$ cat src/rtl/cpu_pkg.sv
// Constants shared by the ALU and the multi-cycle multiply/divide sequencer.
// Holds the opcode values, the sequencer state encoding and the divide-by-zero result.
package cpu_pkg;

    localparam logic [3:0] ALU_MUL = 4'b0010;
    localparam logic [3:0] ALU_DIV = 4'b0011;
    localparam logic [3:0] ALU_MOD = 4'b0100;

    localparam logic [31:0] DIV_ZERO_RESULT = 32'hFFFFFFFF;

    typedef enum logic [1:0] {
        ST_IDLE = 2'd0,
        ST_CALC = 2'd1,
        ST_FIX  = 2'd2,
        ST_DONE = 2'd3
    } seq_state_t;

    function automatic logic is_muldiv_op(input logic [3:0] op);
        return (op == ALU_MUL) || (op == ALU_DIV) || (op == ALU_MOD);
    endfunction

endpackage

$ cat src/rtl/muldiv_iter_step.sv
// Single iteration of the sequencer datapath. For MUL it does one shift-add step; for DIV/MOD it does
// one restoring-division step. hi/lo hold {accumulator high, multiplier} or {remainder, quotient}.
module muldiv_iter_step #(
    parameter int WIDTH = 32
) (
    input  logic             is_mul,
    input  logic [WIDTH-1:0] hi,
    input  logic [WIDTH-1:0] lo,
    input  logic [WIDTH-1:0] operand,
    output logic [WIDTH-1:0] hi_next,
    output logic [WIDTH-1:0] lo_next
);

    logic [WIDTH:0] sum;
    logic [WIDTH:0] shifted;
    logic [WIDTH:0] diff;

    always_comb begin
        sum     = {1'b0, hi} + (lo[0] ? {1'b0, operand} : {(WIDTH+1){1'b0}});
        shifted = {hi, lo[WIDTH-1]};
        diff    = shifted - {1'b0, operand};
        hi_next = hi;
        lo_next = lo;
        if (is_mul) begin
            // The 2*WIDTH accumulator {sum, lo} shifts right by one; the multiplier bits drain out of lo.
            hi_next = sum[WIDTH:1];
            lo_next = {sum[0], lo[WIDTH-1:1]};
        end else if (!diff[WIDTH]) begin
            hi_next = diff[WIDTH-1:0];
            lo_next = {lo[WIDTH-2:0], 1'b1};
        end else begin
            hi_next = {hi[WIDTH-2:0], lo[WIDTH-1]};
            lo_next = {lo[WIDTH-2:0], 1'b0};
        end
    end

endmodule

$ cat src/rtl/muldiv_sequencer.sv
// Multi-cycle MUL/DIV/MOD unit beside the ALU in EX. It does one bit per cycle, then a sign fix-up.
// Its results and flags match the single-cycle ALU, including the divide-by-zero convention.
module muldiv_sequencer
    import cpu_pkg::*;
#(
    parameter int WIDTH = 32,
    parameter int CNT_W = $clog2(WIDTH)
) (
    input  logic             clk,
    input  logic             rst,
    input  logic             start,
    input  logic [3:0]       alu_op,
    input  logic [WIDTH-1:0] operand1,
    input  logic [WIDTH-1:0] operand2,
    input  logic             flush,
    output logic             busy,
    output logic             done,
    output logic [WIDTH-1:0] result,
    output logic             zero_flag,
    output logic             negative_flag,
    output logic             div_by_zero
);

    // Handshake: a request is taken only when start is high in IDLE with a supported alu_op and no
    // flush. Operands are copied on that edge. busy covers CALC/FIX. done pulses for one cycle with
    // result and flags valid. Once a flush has been seen, no done is raised for that request.

    seq_state_t state, next_state;

    logic [CNT_W-1:0] cnt;
    logic             busy_q;
    logic             mul_q, mod_q, neg_q;
    logic [WIDTH-1:0] hi_q, lo_q, opnd_q;
    logic [WIDTH-1:0] hi_next, lo_next;
    logic [WIDTH-1:0] pend_result, held_result;
    logic             pend_z, pend_n, pend_dbz;
    logic             held_z, held_n, held_dbz;
    logic             accept, div_zero;
    logic [WIDTH-1:0] fix_val, fix_res;

    function automatic logic [WIDTH-1:0] mag(input logic [WIDTH-1:0] x);
        return x[WIDTH-1] ? -x : x;
    endfunction

    assign accept   = (state == ST_IDLE) && start && !flush && is_muldiv_op(alu_op);
    assign div_zero = (alu_op != ALU_MUL) && (operand2 == '0);

    muldiv_iter_step #(.WIDTH(WIDTH)) u_step (
        .is_mul  (mul_q),
        .hi      (hi_q),
        .lo      (lo_q),
        .operand (opnd_q),
        .hi_next (hi_next),
        .lo_next (lo_next)
    );

    always_ff @(posedge clk) begin
        if (rst) state <= ST_IDLE;
        else     state <= next_state;
    end

    always_comb begin
        next_state = state;
        case (state)
            ST_IDLE: if (accept) next_state = div_zero ? ST_DONE : ST_CALC;
            ST_CALC: if (cnt == '0) next_state = ST_FIX;
            ST_FIX:  next_state = ST_DONE;
            ST_DONE: next_state = ST_IDLE;
            default: next_state = ST_IDLE;
        endcase
        if (flush) next_state = ST_IDLE;
    end

    always_comb begin
        fix_val = mod_q ? hi_q : lo_q;
        fix_res = neg_q ? -fix_val : fix_val;
    end

    always_ff @(posedge clk) begin
        if (rst) begin
            cnt         <= '0;
            busy_q      <= 1'b0;
            mul_q       <= 1'b0;
            mod_q       <= 1'b0;
            neg_q       <= 1'b0;
            hi_q        <= '0;
            lo_q        <= '0;
            opnd_q      <= '0;
            pend_result <= '0;
            pend_z      <= 1'b0;
            pend_n      <= 1'b0;
            pend_dbz    <= 1'b0;
            held_result <= '0;
            held_z      <= 1'b0;
            held_n      <= 1'b0;
            held_dbz    <= 1'b0;
        end else begin
            busy_q <= (next_state == ST_CALC) || (next_state == ST_FIX);
            case (state)
                ST_IDLE: begin
                    if (accept) begin
                        mul_q  <= (alu_op == ALU_MUL);
                        mod_q  <= (alu_op == ALU_MOD);
                        neg_q  <= (alu_op == ALU_DIV) ? (operand1[WIDTH-1] ^ operand2[WIDTH-1])
                                : (alu_op == ALU_MOD) ? operand1[WIDTH-1] : 1'b0;
                        cnt    <= CNT_W'(WIDTH - 1);
                        hi_q   <= '0;
                        lo_q   <= (alu_op == ALU_MUL) ? operand2 : mag(operand1);
                        opnd_q <= (alu_op == ALU_MUL) ? operand1 : mag(operand2);
                        if (div_zero) begin
                            pend_result <= WIDTH'(DIV_ZERO_RESULT);
                            pend_z      <= 1'b0;
                            pend_n      <= 1'b0;
                            pend_dbz    <= 1'b1;
                        end
                    end
                end
                ST_CALC: begin
                    hi_q <= hi_next;
                    lo_q <= lo_next;
                    cnt  <= cnt - 1'b1;
                end
                ST_FIX: begin
                    pend_result <= fix_res;
                    pend_z      <= (fix_res == '0);
                    pend_n      <= fix_res[WIDTH-1];
                    pend_dbz    <= 1'b0;
                end
                ST_DONE: begin
                    // The result only becomes architectural if the done pulse is actually delivered.
                    if (!flush) begin
                        held_result <= pend_result;
                        held_z      <= pend_z;
                        held_n      <= pend_n;
                        held_dbz    <= pend_dbz;
                    end
                end
                default: ;
            endcase
        end
    end

    assign busy          = busy_q;
    assign done          = (state == ST_DONE) && !flush && !rst;
    assign result        = done ? pend_result : held_result;
    assign zero_flag     = done ? pend_z      : held_z;
    assign negative_flag = done ? pend_n      : held_n;
    assign div_by_zero   = done ? pend_dbz    : held_dbz;

endmodule

$ cat config.mk
export PLATFORM = ihp-sg13g2
export DESIGN_NAME = muldiv_sequencer
export DESIGN_NICKNAME = d
export VERILOG_FILES = /design/src/rtl/cpu_pkg.sv /design/src/rtl/muldiv_iter_step.sv /design/src/rtl/muldiv_sequencer.sv
export SDC_FILE = /design/constraint.sdc
export NUM_CORES = 1
export LEC_CHECK = 0
export ABC_AREA = 1
export BUFFER_PORTS_ARGS = -buffer_cell sg13g2_buf_2
export CAP_MARGIN = 0
export CORE_MARGIN = 30
export CORE_UTILIZATION = 45
export DETAILED_ROUTE_END_ITERATION = 6
export PLACE_DENSITY = 0.6
export SETUP_SLACK_MARGIN = 0.5
export SLEW_MARGIN = 10
export SYNTH_ARGS = -nofsm -noshare
export SYNTH_HDL_FRONTEND = slang
export SYNTH_SLANG_ARGS = --single-unit
$ cat constraint.sdc
create_clock -name clk -period 4.4 [get_ports clk]
set_clock_uncertainty 0.2 [all_clocks]
set_input_delay 0.88 -clock clk [delete_from_list [all_inputs] [get_ports clk]]
set_output_delay 0.88 -clock clk [all_outputs]
set_load 0.01 [all_outputs]
$ cat ihp-sg13g2_excerpts/config.mk
# Excerpt of ihp-sg13g2/config.mk
# The design's config.mk overrides what is set with ?=.
export DONT_USE_CELLS += \
sg13g2_lgcp_1 \
sg13g2_sighold \
sg13g2_slgcp_1 \
sg13g2_dfrbp_2
export IO_PLACER_V ?= Metal2
export IO_PLACER_H ?= Metal3
export CORE_MARGIN ?= 17.5
export PLACE_DENSITY ?= 0.65
export MIN_ROUTING_LAYER    ?= Metal2
export MAX_ROUTING_LAYER    ?= Metal5
$ cat ihp-sg13g2_excerpts/tech.lef
# Excerpt of ihp-sg13g2/lef/sg13g2_tech.lef
LAYER Metal1
  TYPE ROUTING ;
  DIRECTION HORIZONTAL ;
  PITCH 0.42 ;
  WIDTH 0.16 ;
END Metal1
LAYER Metal2
  TYPE ROUTING ;
  DIRECTION VERTICAL ;
  PITCH 0.48 ;
  WIDTH 0.20 ;
END Metal2
LAYER Metal3
  TYPE ROUTING ;
  DIRECTION HORIZONTAL ;
  PITCH 0.42 ;
  WIDTH 0.20 ;
END Metal3
LAYER Metal4
  TYPE ROUTING ;
  DIRECTION VERTICAL ;
  PITCH 0.48 ;
  WIDTH 0.20 ;
END Metal4
LAYER Metal5
  TYPE ROUTING ;
  DIRECTION HORIZONTAL ;
  PITCH 0.42 ;
  WIDTH 0.20 ;
END Metal5
# Excerpt of ihp-sg13g2/lef/sg13g2_stdcell.lef
SITE CoreSite
  CLASS CORE ;
  SIZE 0.48 BY 3.78 ;
END CoreSite
$ cat ihp-sg13g2_excerpts/setRC.tcl
# Excerpt of ihp-sg13g2/setRC.tcl
# kohm/um and pF/um, for estimates until the routed wires are extracted.
set_layer_rc -layer Metal2 -resistance 2.53519E-03 -capacitance 1.69121E-04
set_layer_rc -layer Metal3 -resistance 1.54329E-03 -capacitance 1.82832E-04
set_layer_rc -layer Metal4 -resistance 6.31424E-04 -capacitance 1.66454E-04
set_layer_rc -layer Metal5 -resistance 6.84051E-04 -capacitance 8.57431E-05
set_wire_rc -signal -resistance 2.07259E-03 -capacitance 1.73072E-04
set_wire_rc -clock -resistance 2.48603E-03 -capacitance 1.44812E-04
$ cat ihp-sg13g2_excerpts/cells.lib
/* An excerpt, not the whole library; the values are those that the flow read. Cells: for some kinds
   of gate, the type with the most instances after synthesis (run 1). Some cells of the worst setup
   path after synthesis (run 1) are included. Delay tables are given for some arcs of that path. Of
   an arc's conditions, only those that set its delay on the path are kept. The other tables are
   samples, cut to their first index points. Other cells, attributes and tables are omitted. */
/* ihp-sg13g2/lib/sg13g2_stdcell_typ_1p20V_25C.lib */
library (sg13g2_stdcell_typ_1p20V_25C) {
  delay_model : table_lookup;
  capacitive_load_unit (1,pf);
  leakage_power_unit : "1pW";
  time_unit : "1ns";
  voltage_unit : "1V";
  input_threshold_pct_fall : 50;
  input_threshold_pct_rise : 50;
  nom_temperature : 25;
  nom_voltage : 1.2;
  output_threshold_pct_fall : 50;
  output_threshold_pct_rise : 50;
  slew_lower_threshold_pct_fall : 20;
  slew_lower_threshold_pct_rise : 20;
  slew_upper_threshold_pct_fall : 80;
  slew_upper_threshold_pct_rise : 80;
  operating_conditions (sg13g2_stdcell_typ_1p20V_25C) {
    process : 1;
    temperature : 25;
    voltage : 1.2;
  }
  power_lut_template (POWER_7x7ds1) {
    variable_1 : input_transition_time;
    variable_2 : total_output_net_capacitance;
  }
  lu_table_template (TIMING_DELAY_7x7ds1) {
    variable_1 : input_net_transition;
    variable_2 : total_output_net_capacitance;
  }
  cell (sg13g2_a21oi_1) {
    area : 9.072;
    cell_leakage_power : 114.477;
    pin (Y) {
      direction : "output";
      function : "!((A1*A2)+B1)";
    }
    pin (A1) {
      direction : "input";
      capacitance : 0.00301392;
    }
    pin (A2) {
      direction : "input";
      capacitance : 0.00304949;
    }
    pin (B1) {
      direction : "input";
      capacitance : 0.00287829;
    }
  }
  cell (sg13g2_a221oi_1) {
    area : 14.5152;
    pin (Y) {
      direction : "output";
      function : "!((A1*A2)+(B1*B2)+C1)";
      timing () {
        related_pin : "B1";
        timing_sense : negative_unate;
        timing_type : combinational;
        when : "(A1 * !A2 * B2 * !C1)";
        cell_rise (TIMING_DELAY_7x7ds1) {
          index_1 ("0.0186, 0.0966, 0.174, 0.3294, 0.6408, 1.263, 2.5074");
          index_2 ("0.001, 0.0234, 0.039, 0.0648, 0.108, 0.18, 0.3");
          values ( \
            "0.0954356, 0.296232, 0.433787, 0.660945, 1.04095, 1.67418, 2.72955", \
            "0.122105, 0.32595, 0.464102, 0.691878, 1.0722, 1.70558, 2.76193", \
            "0.141586, 0.351917, 0.490416, 0.718543, 1.0994, 1.73289, 2.78956", \
            "0.169938, 0.40228, 0.54362, 0.772564, 1.15366, 1.78748, 2.84372", \
            "0.207464, 0.48954, 0.64349, 0.881386, 1.26593, 1.90095, 2.95675", \
            "0.254606, 0.618826, 0.801697, 1.06937, 1.4767, 2.12261, 3.17955", \
            "0.323366, 0.80188, 1.03714, 1.36095, 1.83484, 2.5348, 3.6255" \
          );
        }
      }
    }
    pin (A1) {
      direction : "input";
      capacitance : 0.00296655;
    }
    pin (A2) {
      direction : "input";
      capacitance : 0.00300247;
    }
    pin (B1) {
      direction : "input";
      capacitance : 0.00292453;
    }
    pin (B2) {
      direction : "input";
      capacitance : 0.00302059;
    }
    pin (C1) {
      direction : "input";
      capacitance : 0.0028559;
    }
  }
  cell (sg13g2_and3_2) {
    area : 12.7008;
    pin (X) {
      direction : "output";
      function : "(A*B*C)";
      timing () {
        related_pin : "A";
        timing_sense : positive_unate;
        timing_type : combinational;
        cell_rise (TIMING_DELAY_7x7ds1) {
          index_1 ("0.0186, 0.0966, 0.174, 0.3294, 0.6408, 1.263, 2.5074");
          index_2 ("0.001, 0.0468, 0.078, 0.1296, 0.216, 0.36, 0.6");
          values ( \
            "0.112059, 0.200639, 0.246412, 0.319318, 0.439846, 0.640213, 0.973337", \
            "0.146686, 0.235933, 0.281374, 0.354278, 0.474819, 0.675016, 1.0095", \
            "0.174149, 0.264959, 0.310535, 0.383487, 0.504246, 0.704452, 1.03868", \
            "0.216116, 0.310675, 0.356598, 0.429136, 0.549971, 0.750196, 1.08408", \
            "0.27672, 0.378962, 0.424422, 0.496783, 0.616523, 0.815565, 1.14877", \
            "0.358512, 0.476624, 0.524906, 0.5966, 0.716729, 0.914804, 1.24701", \
            "0.473982, 0.614811, 0.668613, 0.74054, 0.859876, 1.05875, 1.39216" \
          );
        }
      }
    }
    pin (A) {
      direction : "input";
      capacitance : 0.00255446;
    }
    pin (B) {
      direction : "input";
      capacitance : 0.00252396;
    }
    pin (C) {
      direction : "input";
      capacitance : 0.00252784;
    }
  }
  cell (sg13g2_inv_1) {
    area : 5.4432;
    cell_leakage_power : 63.0032;
    pin (Y) {
      direction : "output";
      function : "!(A)";
    }
    pin (A) {
      direction : "input";
      capacitance : 0.00286745;
    }
  }
  cell (sg13g2_nand2_1) {
    area : 7.2576;
    cell_leakage_power : 81.2456;
    pin (Y) {
      direction : "output";
      function : "!(A*B)";
      internal_power () {
        related_pin : "B";
        rise_power (POWER_7x7ds1) {
          index_1 ("0.0186, 0.0966, 0.174");
          index_2 ("0.001, 0.0234");
          values ( \
            "0.00191815, 0.00206323", \
            "0.00176814, 0.00192937", \
            "0.00188254, 0.00186873" \
          );
        }
      }
    }
    pin (A) {
      direction : "input";
      capacitance : 0.00288593;
    }
    pin (B) {
      direction : "input";
      capacitance : 0.00297812;
    }
  }
  cell (sg13g2_o21ai_1) {
    area : 9.072;
    cell_leakage_power : 126.64;
    pin (Y) {
      direction : "output";
      function : "!((A1+A2)*B1)";
      internal_power () {
        related_pin : "B1";
        rise_power (POWER_7x7ds1) {
          index_1 ("0.0186, 0.0966");
          index_2 ("0.001, 0.0234");
          values ( \
            "0.00172614, 0.00224959", \
            "0.00156982, 0.00200902" \
          );
        }
      }
    }
    pin (A1) {
      direction : "input";
      capacitance : 0.00337155;
    }
    pin (A2) {
      direction : "input";
      capacitance : 0.0033406;
    }
    pin (B1) {
      direction : "input";
      capacitance : 0.00320963;
    }
  }
}
Word level (Yosys, flattened, before mapping)
Index checks and enable logic that the tools add are counted.

Bits of input ports: 72. Word-level logic and storage cells: 95. Output and inout bits: 37. Flip-flop bits (word level): 177.

Equality and inequality tests: 11. Bitwise logic cells: 2. Mux-type cells: 38. Reduce and logical (&&, ||, !) cells: 21. Add/sub/neg operators: 6.

Operators by type and width (count): 32-bit two-way mux (15); 32-bit case mux with 2 select lines (3); 32-bit negation (3); 32-bit zero test (2); 32-bit by 33-bit adder with 33-bit output (1); 33-bit by 32-bit subtractor with 33-bit output (1); 1-bit two-way mux (10); 5-bit case mux with 2 select lines (1); 4-bit by 2-bit equality test with 1-bit output (second input constant) (2); 2-bit two-way mux (4); 2-bit case mux with 4 select lines (1); 2-bit equality test (second input constant) (3); 1-bit logical AND (6); 1-bit case mux with 2 select lines (3); 2-bit AND reduction (3); 5-bit zero test (1); 5-bit two-way mux (1); 5-bit by 1-bit subtractor with 5-bit output (second input constant) (1); 2-bit by 1-bit equality test with 1-bit output (second input constant) (2); 4-bit by 3-bit equality test with 1-bit output (second input constant) (1); 2-bit != test (second input constant) (2); 4-bit by 2-bit != test with 1-bit output (second input constant) (1); 2-bit nonzero test (2); 1-bit logical OR (3); 5 further kinds (6).

Depth between registers and ports, before layout
Gate-level depths: netlist (run 1).

Word-level depth: 9. Mapped depth: 44. Mapped depth without buffers: 42.

Hierarchy
Synthesis (run 1) repeated with hierarchy kept, for this count alone.

Cells, all modules: 2113. Area, all modules: 26235.2 µm².

By module, submodules not included: muldiv_sequencer (times used 1, area an instance 19391.8 µm², seq. area each 8671.0 µm², cells an instance 1395); muldiv_iter_step (times used 1, area an instance 6843.4 µm², seq. area each 0.0 µm², cells an instance 718).

Least setup slack after synthesis (run 1)
No wires, ideal clock.

Path type: input-to-reg. Start: input port operand1[0]. End: register lo_q[30]. Setup time: 138 ps. Data arrival time: 3476 ps. Data required time: 4062 ps. Slack: 586 ps. Stages: 39. Path buffers: 1. Cells stage by stage: buf_8 > nor2_2 > nand3_1 > nor2_2 > inv_2 > nor2_2 > inv_2 > nor2_2 > nand3_1 > nor2_2 > inv_2 > nor2_2 > inv_2 > nor2_2 > nand2_2 > nor2_2 > inv_2 > nor2_2 > [... 3 more ...] > nor2_2 > nand3_1 > nor2_2 > inv_2 > nor2_2 > inv_2 > nor2_2 > inv_2 > nor2_2 > nand2_2 > nor2_2 > nand2_2 > nor2_2 > and3_2 > nor2_2 > o21ai_1 > nand2_1 > a221oi_1.

Word-level cells in the longest chain between the ends: 5.

RTL lines: start: declaration (line muldiv_sequencer.sv:13) `input logic [WIDTH-1:0] operand1,`; 32-bit negation (line muldiv_sequencer.sv:42) `return x[WIDTH-1] ? -x : x;`; 32-bit two-way mux (line muldiv_sequencer.sv:42); 32-bit two-way mux (line muldiv_sequencer.sv:108) `lo_q <= (alu_op == ALU_MUL) ? operand2 : mag(operand1);`; 32-bit two-way mux (line muldiv_sequencer.sv:101) `if (accept) begin`; 32-bit case mux with 2 select lines (line muldiv_sequencer.sv:99) `case (state)`; end signal: assignment (line muldiv_sequencer.sv:108); end signal: assignment (line muldiv_sequencer.sv:120) `lo_q <= lo_next;`; end: declaration (line muldiv_sequencer.sv:33) `logic [WIDTH-1:0] hi_q, lo_q, opnd_q;`.

Every way passes these cells. The select of a mux whose other input is x is not followed. A chain may end at the register's enable or synchronous reset.

Worst setup path after layout (run 1)
Start: input port operand1[1]. End: register lo_q[4].

The elaborated chain is that of the path after synthesis.

The excerpt's cells in the synthesized netlist (run 1)
Cells by type: nand2_1 (count 408, total area 2961.1 µm²); o21ai_1 (count 262, total area 2376.9 µm²); a21oi_1 (count 247, total area 2240.8 µm²); inv_1 (count 214, total area 1164.8 µm²); a221oi_1 (count 53, total area 769.3 µm²); and3_2 (count 1, total area 12.7 µm²); types not in the excerpt (33) (count 1056, total area 17842.2 µm²); all cells (count 2241, total area 27367.8 µm²).

Worst setup path after synthesis (run 1), arc by arc
No wires, ideal clock.

Path type: input-to-reg. Arrival at the input port: 0.8800 ns.

Arc by arc: buf_8 (timing arc A to X, edge in and out fall to fall, input transition 0.0000 ns, output load 0.0142 pF, arc delay 0.0588 ns); nor2_2 (timing arc B to Y, edge in and out fall to rise, input transition 0.0203 ns, output load 0.0124 pF, arc delay 0.0664 ns); nand3_1 (timing arc A to Y, edge in and out rise to fall, input transition 0.0687 ns, output load 0.0113 pF, arc delay 0.1266 ns); nor2_2 (timing arc B to Y, edge in and out fall to rise, input transition 0.1214 ns, output load 0.0093 pF, arc delay 0.0874 ns); inv_2 (timing arc A to Y, edge in and out rise to fall, input transition 0.0730 ns, output load 0.0083 pF, arc delay 0.0409 ns); nor2_2 (timing arc B to Y, edge in and out fall to rise, input transition 0.0282 ns, output load 0.0093 pF, arc delay 0.0595 ns); inv_2 (timing arc A to Y, edge in and out rise to fall, input transition 0.0575 ns, output load 0.0083 pF, arc delay 0.0367 ns); nor2_2 (timing arc B to Y, edge in and out fall to rise, input transition 0.0255 ns, output load 0.0116 pF, arc delay 0.0658 ns); nand3_1 (timing arc A to Y, edge in and out rise to fall, input transition 0.0664 ns, output load 0.0113 pF, arc delay 0.1257 ns); nor2_2 (timing arc B to Y, edge in and out fall to rise, input transition 0.1212 ns, output load 0.0093 pF, arc delay 0.0873 ns); inv_2 (timing arc A to Y, edge in and out rise to fall, input transition 0.0729 ns, output load 0.0083 pF, arc delay 0.0409 ns); nor2_2 (timing arc B to Y, edge in and out fall to rise, input transition 0.0282 ns, output load 0.0093 pF, arc delay 0.0595 ns); [... 15 more ...]; nor2_2 (timing arc B to Y, edge in and out fall to rise, input transition 0.0254 ns, output load 0.0093 pF, arc delay 0.0586 ns); inv_2 (timing arc A to Y, edge in and out rise to fall, input transition 0.0571 ns, output load 0.0083 pF, arc delay 0.0366 ns); nor2_2 (timing arc B to Y, edge in and out fall to rise, input transition 0.0254 ns, output load 0.0115 pF, arc delay 0.0653 ns); nand2_2 (timing arc A to Y, edge in and out rise to fall, input transition 0.0657 ns, output load 0.0083 pF, arc delay 0.0584 ns); nor2_2 (timing arc B to Y, edge in and out fall to rise, input transition 0.0452 ns, output load 0.0115 pF, arc delay 0.0721 ns); nand2_2 (timing arc A to Y, edge in and out rise to fall, input transition 0.0687 ns, output load 0.0083 pF, arc delay 0.0594 ns); nor2_2 (timing arc B to Y, edge in and out fall to rise, input transition 0.0457 ns, output load 0.0150 pF, arc delay 0.0838 ns); and3_2 (timing arc A to X, edge in and out rise to rise, input transition 0.0827 ns, output load 0.0087 pF, arc delay 0.1554 ns); nor2_2 (timing arc B to Y, edge in and out rise to fall, input transition 0.0456 ns, output load 0.0064 pF, arc delay 0.0347 ns); o21ai_1 (timing arc A1 to Y, edge in and out fall to rise, input transition 0.0295 ns, output load 0.0029 pF, arc delay 0.0844 ns); nand2_1 (timing arc A to Y, edge in and out rise to fall, input transition 0.0694 ns, output load 0.0029 pF, arc delay 0.0541 ns); a221oi_1 (timing arc B1 to Y, edge in and out fall to rise, input transition 0.0389 ns, output load 0.0014 pF, arc delay 0.1061 ns).

Data arrival time: 3.4760 ns. Data required time: 4.0618 ns. Slack: 0.5858 ns.

==> results.rst, run 1 <==
.. list-table::
   :header-rows: 1

   * - Metric
     - Value
   * - Number of synthesized register bits
     - 177
   * - CP Launch Point
     - operand1[1]
   * - Post-synthesis share of cell area spent on xor and xnor gates
     - 0.0398
   * - Category of cells accounting for the largest share of critical-path delay
     - buffers and inverters
   * - Number of DRC violations after detailed-routing iteration 0
     - around 1300
   * - Growth of design area from synthesis to finish
     - 25.0%
   * - Largest family of logic cells by synthesized area
     - simple AND/OR/NAND/NOR gates
   * - Proportion of layout cells with a drive suffix above 1
     - 0.147
   * - Distinct cell type count after synthesis
     - 39
   * - Synth Area per Inst
     - 12.2 um2
   * - Leftover overflow at the end of global routing
     - 0
   * - Cell row count
     - 65
   * - Overall die area
     - 94000 um2
   * - Clock period minus final worst setup slack
     - between 4000 and 5000 ps
   * - Post-synth top cells
     - 408 x sg13g2_nand2_1, 262 x sg13g2_o21ai_1, 247 x sg13g2_a21oi_1
   * - Core outline area
     - 60500 um2
   * - Post-DP HPWL
     - 53.9 mm
   * - Share of the core filled with cells
     - 0.566
   * - Count of boundary I/O pins
     - 109
   * - Number of buffers created by CTS
     - between 40 and 50
   * - Leakage power total
     - roughly 1800 nW
   * - Pwr Density
     - 142 nW/um2
   * - Endpoint of the most critical register-to-register path
     - hi_q[4]
   * - Count of TritonRoute iterations in the first routing pass
     - 5
   * - Crit. path cell count
     - 47
   * - Routed wire length per instance
     - 24.9 um
   * - Top cells by area in the synthesized netlist
     - sg13g2_dfrbpq_1 32%, sg13g2_nand2_1 11%, sg13g2_o21ai_1 8.7%
   * - Category of the critical setup timing path
     - primary input to flop
   * - Die extent in y
     - 307 um
   * - CTS hold repair buffers
     - 0
   * - Failing checks
     - fanout limit
   * - Antenna diode instance count
     - 0
   * - IO buf count
     - 108
   * - Number of nets in the layout
     - 3018
   * - RD Place Congestion
     - a little over 0.5
   * - Initial antenna violation count
     - 0
   * - Startpoint type of the worst setup path
     - primary input
   * - Final clock period utilization by the worst path
     - 0.980
   * - Class of the most critical hold timing path
     - flop to flop
   * - Wire length of the first global-routing pass
     - 104 mm
   * - Area of the mapped netlist
     - about 27000 um2
   * - Buffers & Inverters on Critical Path
     - 41
   * - Clock tree from TritonCTS
     - done
   * - Tap cells
     - 0
   * - Clock-pin slew on the worst setup and hold paths
     - 30 ps
   * - Transition at the pin with the smallest max-transition slack
     - 458 ps
   * - Worst ir drop on vdd
     - 3.99 mV
   * - CTS Buffer Depth
     - 3
   * - Horiz. Die Dim
     - 307 um
   * - Pin count of the biggest net entering global routing
     - 17
   * - Total via count in the routed design
     - ~17000
   * - Post-synth top flop
     - sg13g2_dfrbpq_1
   * - Max-fanout violation count
     - 1
   * - Post-Route Setup TNS
     - 0 ps
   * - Reg2Reg Setup Slack
     - approximately 270 ps
   * - Starting utilization of the core area
     - 0.452
   * - Status
     - finished, violations left
   * - Number of endpoints with negative hold slack in the final report
     - 0
   * - Required time of the critical path
     - about 4500 ps
   * - Post-synthesis cell count
     - 2241
   * - Via count of the first global-routing pass
     - 15493
   * - Worst EP arrival
     - 4360 ps
   * - Final wirelength
     - 73.6 mm
   * - Mux cell area share after synthesis
     - 0.00199
   * - Highest-delay cell along the critical path
     - sg13g2_o21ai_1
   * - Residual DRC count
     - 0
   * - Source of the worst register-to-register timing path
     - lo_q[0]
   * - Latest clock arrival within the worst-skew pair
     - 390 ps
   * - Final number of max-transition violations
     - 0
   * - Number of failing setup endpoints in the final timing report
     - 0
   * - Top cell type by total area after synthesis
     - sg13g2_dfrbpq_1
   * - Worst setup EP type
     - flop
   * - Tot Pwr
     - 4.84 mW
   * - Slowest stage delay, CP
     - 160 ps
   * - Via density per instance
     - 5.87
   * - Unrepaired setup endpoints after global routing
     - true
   * - Most common cell on crit path
     - sg13g2_buf_1
   * - Cell chosen for the clock root
     - sg13g2_buf_8
   * - Fraction of the mapped netlist area in compound gates
     - 0.210
   * - Share of synthesized area occupied by flip-flops and latches
     - 0.317
   * - Top cell type's share of synthesized area
     - 0.317
   * - Most numerous cell in the Yosys netlist
     - sg13g2_nand2_1
   * - Last element of the critical path
     - lo_q[4]
   * - Max_slew headroom
     - 0.817
   * - Global Route Usage Sum
     - 0.0937
   * - Level count of the clock H-tree
     - 5
   * - Number of sinks handled by clock tree synthesis
     - 177
   * - Remaining number of nets flagged by the antenna check after routing
     - 0
   * - Total of warnings raised by yosys
     - 1
   * - FF-to-FF path depth
     - 48
   * - Post-synthesis share of cell area spent on and, or, nand and nor gates
     - 0.293
   * - Number of max-cap violations
     - 0
   * - Max Clock Freq
     - roughly 230 MHz
   * - Crit Path Max Fanout
     - 4
worst min path at each step:
stage,cells past startpoint,end,from,slack [ps]
after CTS,2,held_result[3],held_result[3],90
final,2,held_result[3],held_result[3],90
after global placement,2,held_result[19],held_result[19],80
after floorplan,2,held_dbz,held_dbz,70
after detailed placement,2,held_result[18],held_result[18],90
after global routing,2,held_result[19],pend_result[19],90
worst min-delay path: stages (launching register included):
cell             delay, ps
sg13g2_dfrbpq_1        170
sg13g2_nand3_1          40
sg13g2_o21ai_1          40
metal layers:
metal | track usage | wire (um)
Metal4 | 0.00272 | 5440
Metal2 | 0.240 | 38200
Metal5 | 0 | 49
Metal3 | 0.142 | 29900
cell usage in the layout (no fill, tap or decap), drive strengths merged:
cell type and count:
a21o 11, a21oi 249, a221oi 53, a22oi 17
and2 2, and3 3, buf 691, dfrbpq 177
inv 276, mux2 3, nand2 432, nand2b 61
nand3 166, nand3b 25, nand4 3, nor2 192
nor2b 34, nor3 49, o21ai 262, or3 1
tiehi 177, xnor2 51, xor2 24
stage by stage:
step | hold WS (ps) | cell area (um2) | setup slack, ps | cells
floorplan | 72.5 | 28600 | 586 | 2417
global placement | 82.1 | 29000 | 26.9 | 2563
detailed placement | 86.5 | 29000 | -4.02 | 2563
CTS | 94.8 | 31000 | 504 | 2680
global route | 85.2 | 34200 | -95.1 | 2959
finish | 92.3 | 34200 | 89.0 | 2959
flip-flops by register name (all words and copies together) (netlist names), 2 cells and up:
register,flops
hi_q,32
held_result,32
opnd_q,32
cnt,5
lo_q,32
pend_result,32
state,2
kinds of logic (layout without fill, tap and decap cells):
group,count (synthesis),count (layout)
AO/OA/AOI/OAI,592,592
XOR/XNOR,75,75
buffers and inverters,425,967
flip-flops,177,177
multiplexers,3,3
other,1,177
AND/OR/NAND/NOR,968,968
timing repair:
| item | 4_1_cts | 5_1_grt |
|---|---|---|
| resized for setup | 12 | 178 |
| setup endpoints to repair | 71 | 81 |
| setup buffers | 53 | 279 |
| pin swaps | 5 | 93 |
| gates cloned | 0 | 0 |
power by group:
part	internal, mW	total (mW)	switching (mW)
registers	2.21	2.23	0.0154
clock network	1.09	1.66	0.572
logic	0.431	0.952	0.520
total	3.73	4.84	1.11
area by class of cell:
type	instances	area [um2]
Clock buffer	49	1500
Clock inverter	15	81.6
Fill cell	3536	26300
Inverter	261	1590
Multi-Input combinational cell	1638	15300
Sequential cell	177	8680
Tie cell	177	1280
Timing Repair Buffer	642	5810
(Power assumes the default switching activity.)
==> run 2: changes to the inputs <==
PLACE_DENSITY = 0.62   (was 0.6)
clock period = 3.9 ns   (was 4.4 ns; I/O delays follow)
==> run 2 against run 1 <==
The flow finishes with violations (fanout limit, setup timing). Combinational power grew 45%. Die area is the same. Sequential power grew 13%. Critical path depth shrank 1. Power grew 19%. Worst hold slack gained 0.50 ps. First-iteration DRC count shrank 8.7%. Routed wire length grew 3.8%. Worst setup slack lost 290 ps. Critical endpoint is now hi_q[0].
==> results.rst, run 2 (synthesized netlist as in run 1, its figures left out) <==
.. list-table::
   :header-rows: 1

   * - Metric
     - Value
   * - Status
     - finished, violations left (unchanged)
   * - Failing checks
     - fanout limit, setup timing (was fanout limit)
   * - Metal3 wirelength from detailed routing
     - 29.3 mm (was 29.9 mm)
   * - Global Route Usage Sum
     - 0.0987 (was 0.0937)
   * - Remaining number of nets flagged by the antenna check after routing
     - 0 (unchanged)
   * - Highest-delay cell along the critical path
     - sg13g2_dfrbpq_2 (was sg13g2_o21ai_1)
   * - Unrepaired setup endpoints after global routing
     - true (unchanged)
   * - Worst setup EP type
     - flop (unchanged)
   * - Internal portion of total power
     - 4.39 mW (was 3.73 mW)
   * - Routed length on Metal2
     - 40.0 mm (was 38.2 mm)
   * - Reg2Reg Setup Slack
     - -200 ps (was 270 ps)
   * - CTS Buffer Depth
     - 3 (unchanged)
   * - Cell row count
     - 65 (unchanged)
   * - Count of boundary I/O pins
     - 109 (unchanged)
   * - Post-route worst setup slack
     - -200 ps (was 89.0 ps)
   * - Pin count of the biggest net entering global routing
     - 17 (unchanged)
   * - Core outline area
     - 60500 um2 (unchanged)
   * - Die extent in y
     - 307 um (unchanged)
   * - Clock tree from TritonCTS
     - done (unchanged)
   * - Comb pwr share
     - 0.239 (was 0.197)
   * - Most frequent cells in the layout
     - 652 x sg13g2_buf_1, 328 x sg13g2_nand2_1, 262 x sg13g2_o21ai_1 (was 483 x sg13g2_buf_1, 351 x sg13g2_nand2_1, 262 x sg13g2_o21ai_1)
   * - Residual DRC count
     - 0 (unchanged)
   * - Wire length of the first global-routing pass
     - 110 mm (was 104 mm)
   * - Count of TritonRoute iterations in the first routing pass
     - 5 (unchanged)
   * - Cell chosen for the clock root
     - sg13g2_buf_8 (unchanged)
   * - Clock period minus final worst setup slack
     - 4100 ps
   * - Max_slew headroom
     - 0.787 (was 0.817)
   * - Starting utilization of the core area
     - 0.452 (unchanged)
   * - Max-fanout violation count
     - 1 (unchanged)
   * - Number of sinks handled by clock tree synthesis
     - 177 (unchanged)
   * - Slowest stage delay, CP
     - 240 ps (was 160 ps)
   * - Share of the core filled with cells
     - 0.587 (was 0.566)
   * - Class of the most critical hold timing path
     - flop to flop (unchanged)
   * - Clock-pin slew on the worst setup and hold paths
     - 30 ps (about the same)
   * - Category of cells accounting for the largest share of critical-path delay
     - buffers and inverters (unchanged)
   * - Latest clock arrival within the worst-skew pair
     - 390 ps (about the same)
   * - Most frequent standard cell in the layout excluding fill and tap cells
     - sg13g2_buf_1 (unchanged)
   * - Overall die area
     - 94000 um2 (unchanged)
   * - Sequential cell fraction of total power
     - 0.435 (was 0.460)
   * - Buffers & Inverters on Critical Path
     - 40 (was 41)
   * - Fillcell total
     - 3440 (was 3536)
   * - Initial antenna violation count
     - 0 (unchanged)
   * - Number of endpoints with negative hold slack in the final report
     - 0 (unchanged)
   * - Max Clock Freq
     - about 240 MHz
   * - WL Metal4
     - 7.13 mm (was 5.44 mm)
   * - Clock share of power
     - 0.326 (was 0.344)
   * - Category of the critical setup timing path
     - flop to flop (was primary input to flop)
   * - Final clock period utilization by the worst path
     - 1.05
   * - Number of nets in the layout
     - 3191 (was 3018)
   * - Routed wire length per instance
     - 24.4 um (was 24.9 um)
   * - DP Area
     - 29800 um2 (was 29000 um2)
   * - Crit Path Max Fanout
     - 6 (was 4)
   * - Leakage power total
     - 1750 nW (was 1800 nW)
   * - Level count of the clock H-tree
     - 5 (unchanged)
   * - Tap cells
     - 0 (unchanged)
   * - Total via count in the routed design
     - 18239 (was 17358)
   * - Required time of the critical path
     - 3950 ps (was 4450 ps)
   * - Number of buffers created by CTS
     - 49 (unchanged)
   * - Growth of design area from synthesis to finish
     - 29.7% (was 25.0%)
   * - Via count of the first global-routing pass
     - 16408 (was 15493)
   * - Switching power summed over all nets
     - 1.37 mW (was 1.11 mW)
   * - Startpoint type of the worst setup path
     - flop (was primary input)
   * - Number of failing setup endpoints in the final timing report
     - 10 (was 0)
   * - Leftover overflow at the end of global routing
     - 0 (unchanged)
   * - Antenna diode instance count
     - 0 (unchanged)
   * - Worst ir drop on vdd
     - 5.29 mV (was 3.99 mV)
   * - Most common cell on crit path
     - sg13g2_buf_1 (unchanged)
   * - RD Place Congestion
     - 0.505 (was 0.507)
   * - Via density per instance
     - 5.82 (was 5.87)
   * - Final wirelength
     - 76.5 mm (was 73.6 mm)
   * - Horiz. Die Dim
     - 307 um (unchanged)
   * - Pwr Density
     - 163 nW/um2 (was 142 nW/um2)
   * - Proportion of layout cells with a drive suffix above 1
     - 0.148 (was 0.147)
   * - Worst EP arrival
     - 4150 ps (was 4360 ps)
   * - Final number of max-transition violations
     - 0 (unchanged)
   * - Transition at the pin with the smallest max-transition slack
     - 534 ps (was 458 ps)
   * - IO buf count
     - 108 (unchanged)
   * - Post-DP HPWL
     - 54.8 mm (was 53.9 mm)
   * - Number of max-cap violations
     - 0 (unchanged)
   * - Number of DRC violations after detailed-routing iteration 0
     - 1215 (was 1331)
   * - Total non-filler cell area in the finished layout
     - 35500 um2 (was 34200 um2)
   * - Switching share of power
     - 0.238 (was 0.229)
## run 2: layer usage
layer / GRT usage / part of all wire
Metal2: 0.257 / 0.52
Metal3: 0.141 / 0.38
Metal4: 0.0103 / 0.093
Metal5: 0 / 0.00010
## run 2: what timing repair did
action | in CTS | in global routing
setup buffers | 230 | 189
endpoints found under the setup margin | 80 | 85
resized for setup | 49 | 148
pin swaps | 19 | 83
hold buffers | 0 | 0
## run 2: final cells by class
type                            count  area (um2)  area share
Multi-Input combinational cell   1638       15400       0.434
Tie cell                          177        1280      0.0362
Clock buffer                       49        1500      0.0424
Clock inverter                     15        81.6     0.00230
Timing Repair Buffer              815        6950       0.196
Inverter                          261        1590      0.0449
Sequential cell                   177        8680       0.245
## run 2: worst paths after layout
path | startpoint | end | cells past startpoint
min reg2reg | held_result[21] | held_result[21] | 2
max reg2reg | lo_q[0] | hi_q[0] | 46
min | held_result[21] | held_result[21] | 2
max | lo_q[0] | hi_q[0] | 46
## run 2: power groups by stage
stage | clock network [mW] | logic, mW | registers, mW
finish | 1.88 | 1.38 | 2.51
global route | 1.98 | 1.49 | 2.51
CTS | 1.89 | 1.09 | 2.51
detailed placement | 0 | 0.838 | 2.53
global placement | 0 | 0.825 | 2.53
floorplan | 0 | 0.596 | 2.53
## run 2: per-stage QoR
step | TNS [ps] | total power, mW | setup slack [ps] | std cells | hold slack (ps)
2_1_floorplan | 0 | 3.12 | 189 | 2417 | 72.5
3_3_place_gp | -7190 | 3.36 | -206 | 2649 | 82.1
3_5_place_dp | -10470 | 3.37 | -268 | 2649 | 85.6
4_1_cts | 0 | 5.50 | 183 | 2943 | 94.4
5_1_grt | -7740 | 5.98 | -390 | 3132 | 106
6_report | -830 | 5.77 | -200 | 3132 | 92.8
## run 2: worst reg2reg max path: cells and delay by family, from the launching register on
family	cells	stage delay (ps)
flops	1	240
compound gates	2	140
simple gates	3	210
buf+inv	40	3140
xor+xnor	1	60
==> run 3: changes to the inputs <==
HOLD_SLACK_MARGIN = 0.02   (was default)
SKIP_CTS_REPAIR_TIMING = 1   (was default)
==> run 3 against run 2 <==
The run ends with fanout limit unresolved. First-iteration DRC count fell by 12%. Power fell by 3.8%. Global-route usage fell by 0.63 points. Sequential cell count did not move. Clock power barely moved. Register-to-register slack improved by 220 ps. Sequential power barely moved. Critical path type unchanged. Largest cell class unchanged. Highest routed layer unchanged.
==> results.rst, run 3 (synthesized netlist as in run 1, its figures left out) <==
.. list-table::
   :header-rows: 1

   * - Metric
     - Value
   * - Startpoint type of the worst setup path
     - flop (unchanged)
   * - Max_slew headroom
     - 0.780 (was 0.787)
   * - Final wirelength
     - 73.1 mm (was 76.5 mm)
   * - Core outline area
     - 60500 um2 (unchanged)
   * - Pwr Density
     - 161 nW/um2 (was 163 nW/um2)
   * - Latest clock arrival within the worst-skew pair
     - 390 ps (about the same)
   * - Post-route worst setup slack
     - 22.4 ps (was -200 ps)
   * - Residual DRC count
     - 0 (unchanged)
   * - Number of sinks handled by clock tree synthesis
     - 177 (unchanged)
   * - Via count of the first global-routing pass
     - 15376 (was 16408)
   * - Most frequent standard cell in the layout excluding fill and tap cells
     - sg13g2_buf_1 (unchanged)
   * - Post-Route Setup TNS
     - 0 ps (was -830 ps)
   * - Antenna diode instance count
     - 0 (unchanged)
   * - Worst EP arrival
     - 3930 ps (was 4150 ps)
   * - Leftover overflow at the end of global routing
     - 0 (unchanged)
   * - Placed Instances
     - 2649 (unchanged)
   * - Growth of design area from synthesis to finish
     - 25.6% (was 29.7%)
   * - Final clock period utilization by the worst path
     - 0.994 (was 1.05)
   * - Leakage power total
     - 1800 nW (was 1750 nW)
   * - Wire length of the first global-routing pass
     - 103 mm (was 110 mm)
   * - RD Place Congestion
     - 0.505 (unchanged)
   * - Min-Delay Startpoint
     - held_result[21] (unchanged)
   * - Endpoint of the most critical register-to-register path
     - lo_q[31] (was hi_q[0])
   * - Worst ir drop on vdd
     - 3.83 mV (was 5.29 mV)
   * - Status
     - finished, violations left (unchanged)
   * - Number of max-cap violations
     - 0 (unchanged)
   * - Required time of the critical path
     - 3950 ps (about the same)
   * - Unrepaired setup endpoints after global routing
     - true (unchanged)
   * - Number of endpoints with negative hold slack in the final report
     - 0 (unchanged)
   * - Number of buffers created by CTS
     - 49 (unchanged)
   * - Total non-filler cell area in the finished layout
     - 34400 um2 (was 35500 um2)
   * - Via density per instance
     - 5.87 (was 5.82)
   * - Reg2Reg Setup Slack
     - 20 ps (was -200 ps)
   * - Final number of max-transition violations
     - 0 (unchanged)
   * - Level count of the clock H-tree
     - 5 (unchanged)
   * - Worst setup EP type
     - flop (unchanged)
   * - Area of combinational cells with multiple inputs
     - 15500 um2 (was 15400 um2)
   * - Tap cells
     - 0 (unchanged)
   * - Clock tree from TritonCTS
     - done (unchanged)
   * - Number of failing setup endpoints in the final timing report
     - 0 (was 10)
   * - Count of boundary I/O pins
     - 109 (unchanged)
   * - Cell row count
     - 65 (unchanged)
   * - Proportion of layout cells with a drive suffix above 1
     - 0.158 (was 0.148)
   * - Cell chosen for the clock root
     - sg13g2_buf_8 (unchanged)
   * - Number of DRC violations after detailed-routing iteration 0
     - 1070 (was 1215)
   * - Most frequent cells in the layout
     - 512 x sg13g2_buf_1, 314 x sg13g2_nand2_1, 262 x sg13g2_o21ai_1 (was 652 x sg13g2_buf_1, 328 x sg13g2_nand2_1, 262 x sg13g2_o21ai_1)
   * - Hold Path Depth
     - 2 (unchanged)
   * - Final Non-Filler Cells
     - 2973 (was 3132)
   * - Transition at the pin with the smallest max-transition slack
     - 551 ps (was 534 ps)
   * - CTS Buffer Depth
     - 3 (unchanged)
   * - Class of the most critical hold timing path
     - flop to flop (unchanged)
   * - Tot Pwr
     - 5.55 mW (was 5.77 mW)
   * - Fillcell total
     - 3523 (was 3440)
   * - FF-to-FF path depth
     - 44 (was 46)
   * - Total via count in the routed design
     - 17445 (was 18239)
   * - Endpoint, Worst Hold
     - held_result[21] (unchanged)
   * - IO buf count
     - 108 (unchanged)
   * - Number of nets in the layout
     - 3032 (was 3191)
   * - Flip-flop and latch area
     - 8680 um2 (unchanged)
   * - Remaining number of nets flagged by the antenna check after routing
     - 0 (unchanged)
   * - Source of the worst register-to-register timing path
     - lo_q[0] (unchanged)
   * - Most common cell on crit path
     - sg13g2_buf_1 (unchanged)
   * - DP Area
     - 29800 um2 (unchanged)
   * - Die extent in y
     - 307 um (unchanged)
   * - Failing checks
     - fanout limit (was fanout limit, setup timing)
   * - Slowest stage delay, CP
     - 230 ps (was 240 ps)
   * - Initial antenna violation count
     - 0 (unchanged)
   * - Post-DP HPWL
     - 54.8 mm (unchanged)
   * - Pin count of the biggest net entering global routing
     - 17 (unchanged)
   * - Worst-case hold slack
     - 92.8 ps (about the same)
   * - Crit Path Max Fanout
     - 6 (unchanged)
   * - Clock period minus final worst setup slack
     - 3880 ps (was 4100 ps)
   * - Clock-pin slew on the worst setup and hold paths
     - 30 ps (about the same)
   * - Routed wire length per instance
     - 24.6 um (was 24.4 um)
   * - Overall die area
     - 94000 um2 (unchanged)
   * - Share of the core filled with cells
     - 0.568 (was 0.587)
   * - Max-fanout violation count
     - 1 (unchanged)
   * - Starting utilization of the core area
     - 0.452 (unchanged)
   * - Highest-delay cell along the critical path
     - sg13g2_dfrbpq_2 (unchanged)
   * - Count of TritonRoute iterations in the first routing pass
     - 7 (was 5)
   * - Global Route Usage Sum
     - 0.0924 (was 0.0987)
   * - Category of the critical setup timing path
     - flop to flop (unchanged)
   * - Max Clock Freq
     - 258 MHz (was 244 MHz)
   * - Horiz. Die Dim
     - 307 um (unchanged)
   * - Pre-CTS WS
     - -268 ps (unchanged)
-- run 3: cell count changes in the layout (fill, tap and decap cells not counted), moves of 12 or more --
cell	change
sg13g2_a21oi_2	+12
sg13g2_buf_2	-16
sg13g2_buf_1	-140
sg13g2_nand2_2	+14
sg13g2_nand2_1	-14
sg13g2_a21oi_1	-12
-- run 3: routing by layer --
layer	global-route usage	up-vias	wire, um
Metal1	-	8795	-
Metal2	0.240	7923	39000
Metal3	0.136	721	28500
Metal4	0.00404	6	5560
Metal5	0	-	29
-- run 3: cell type report --
class                   instances  share of cell area
repair buffers                656               0.166
inverters                     261              0.0466
tie cells                     177              0.0374
multi-input cells            1638               0.451
clock buffers                  49              0.0437
flip-flops and latches        177               0.252
clock inverters                15             0.00237
-- run 3: how the worst max path moves through the flow --
| stage | to | startpoint | slack [ps] |
|---|---|---|---|
| after CTS | hi_q[8] | opnd_q[1] | -90 |
| after floorplan | lo_q[30] | operand1[0] | 190 |
| after detailed placement | pend_result[9] | operand2[0] | -270 |
| after global placement | pend_result[25] | operand2[0] | -210 |
| after global routing | lo_q[31] | lo_q[0] | -220 |
| final | lo_q[31] | lo_q[0] | 20 |
-- run 3: worst max-delay path: cells and delay by family, from the launching register on --
kind	cells	cell delay [ps]
buffers and inverters	40	2950
AO/OA/AOI/OAI	4	370
flip-flops	1	230
-- run 3: power by group --
group	internal, mW	total [mW]	switching (mW)
logic	0.526	1.16	0.632
clock network	1.23	1.88	0.647
registers	2.49	2.51	0.0162
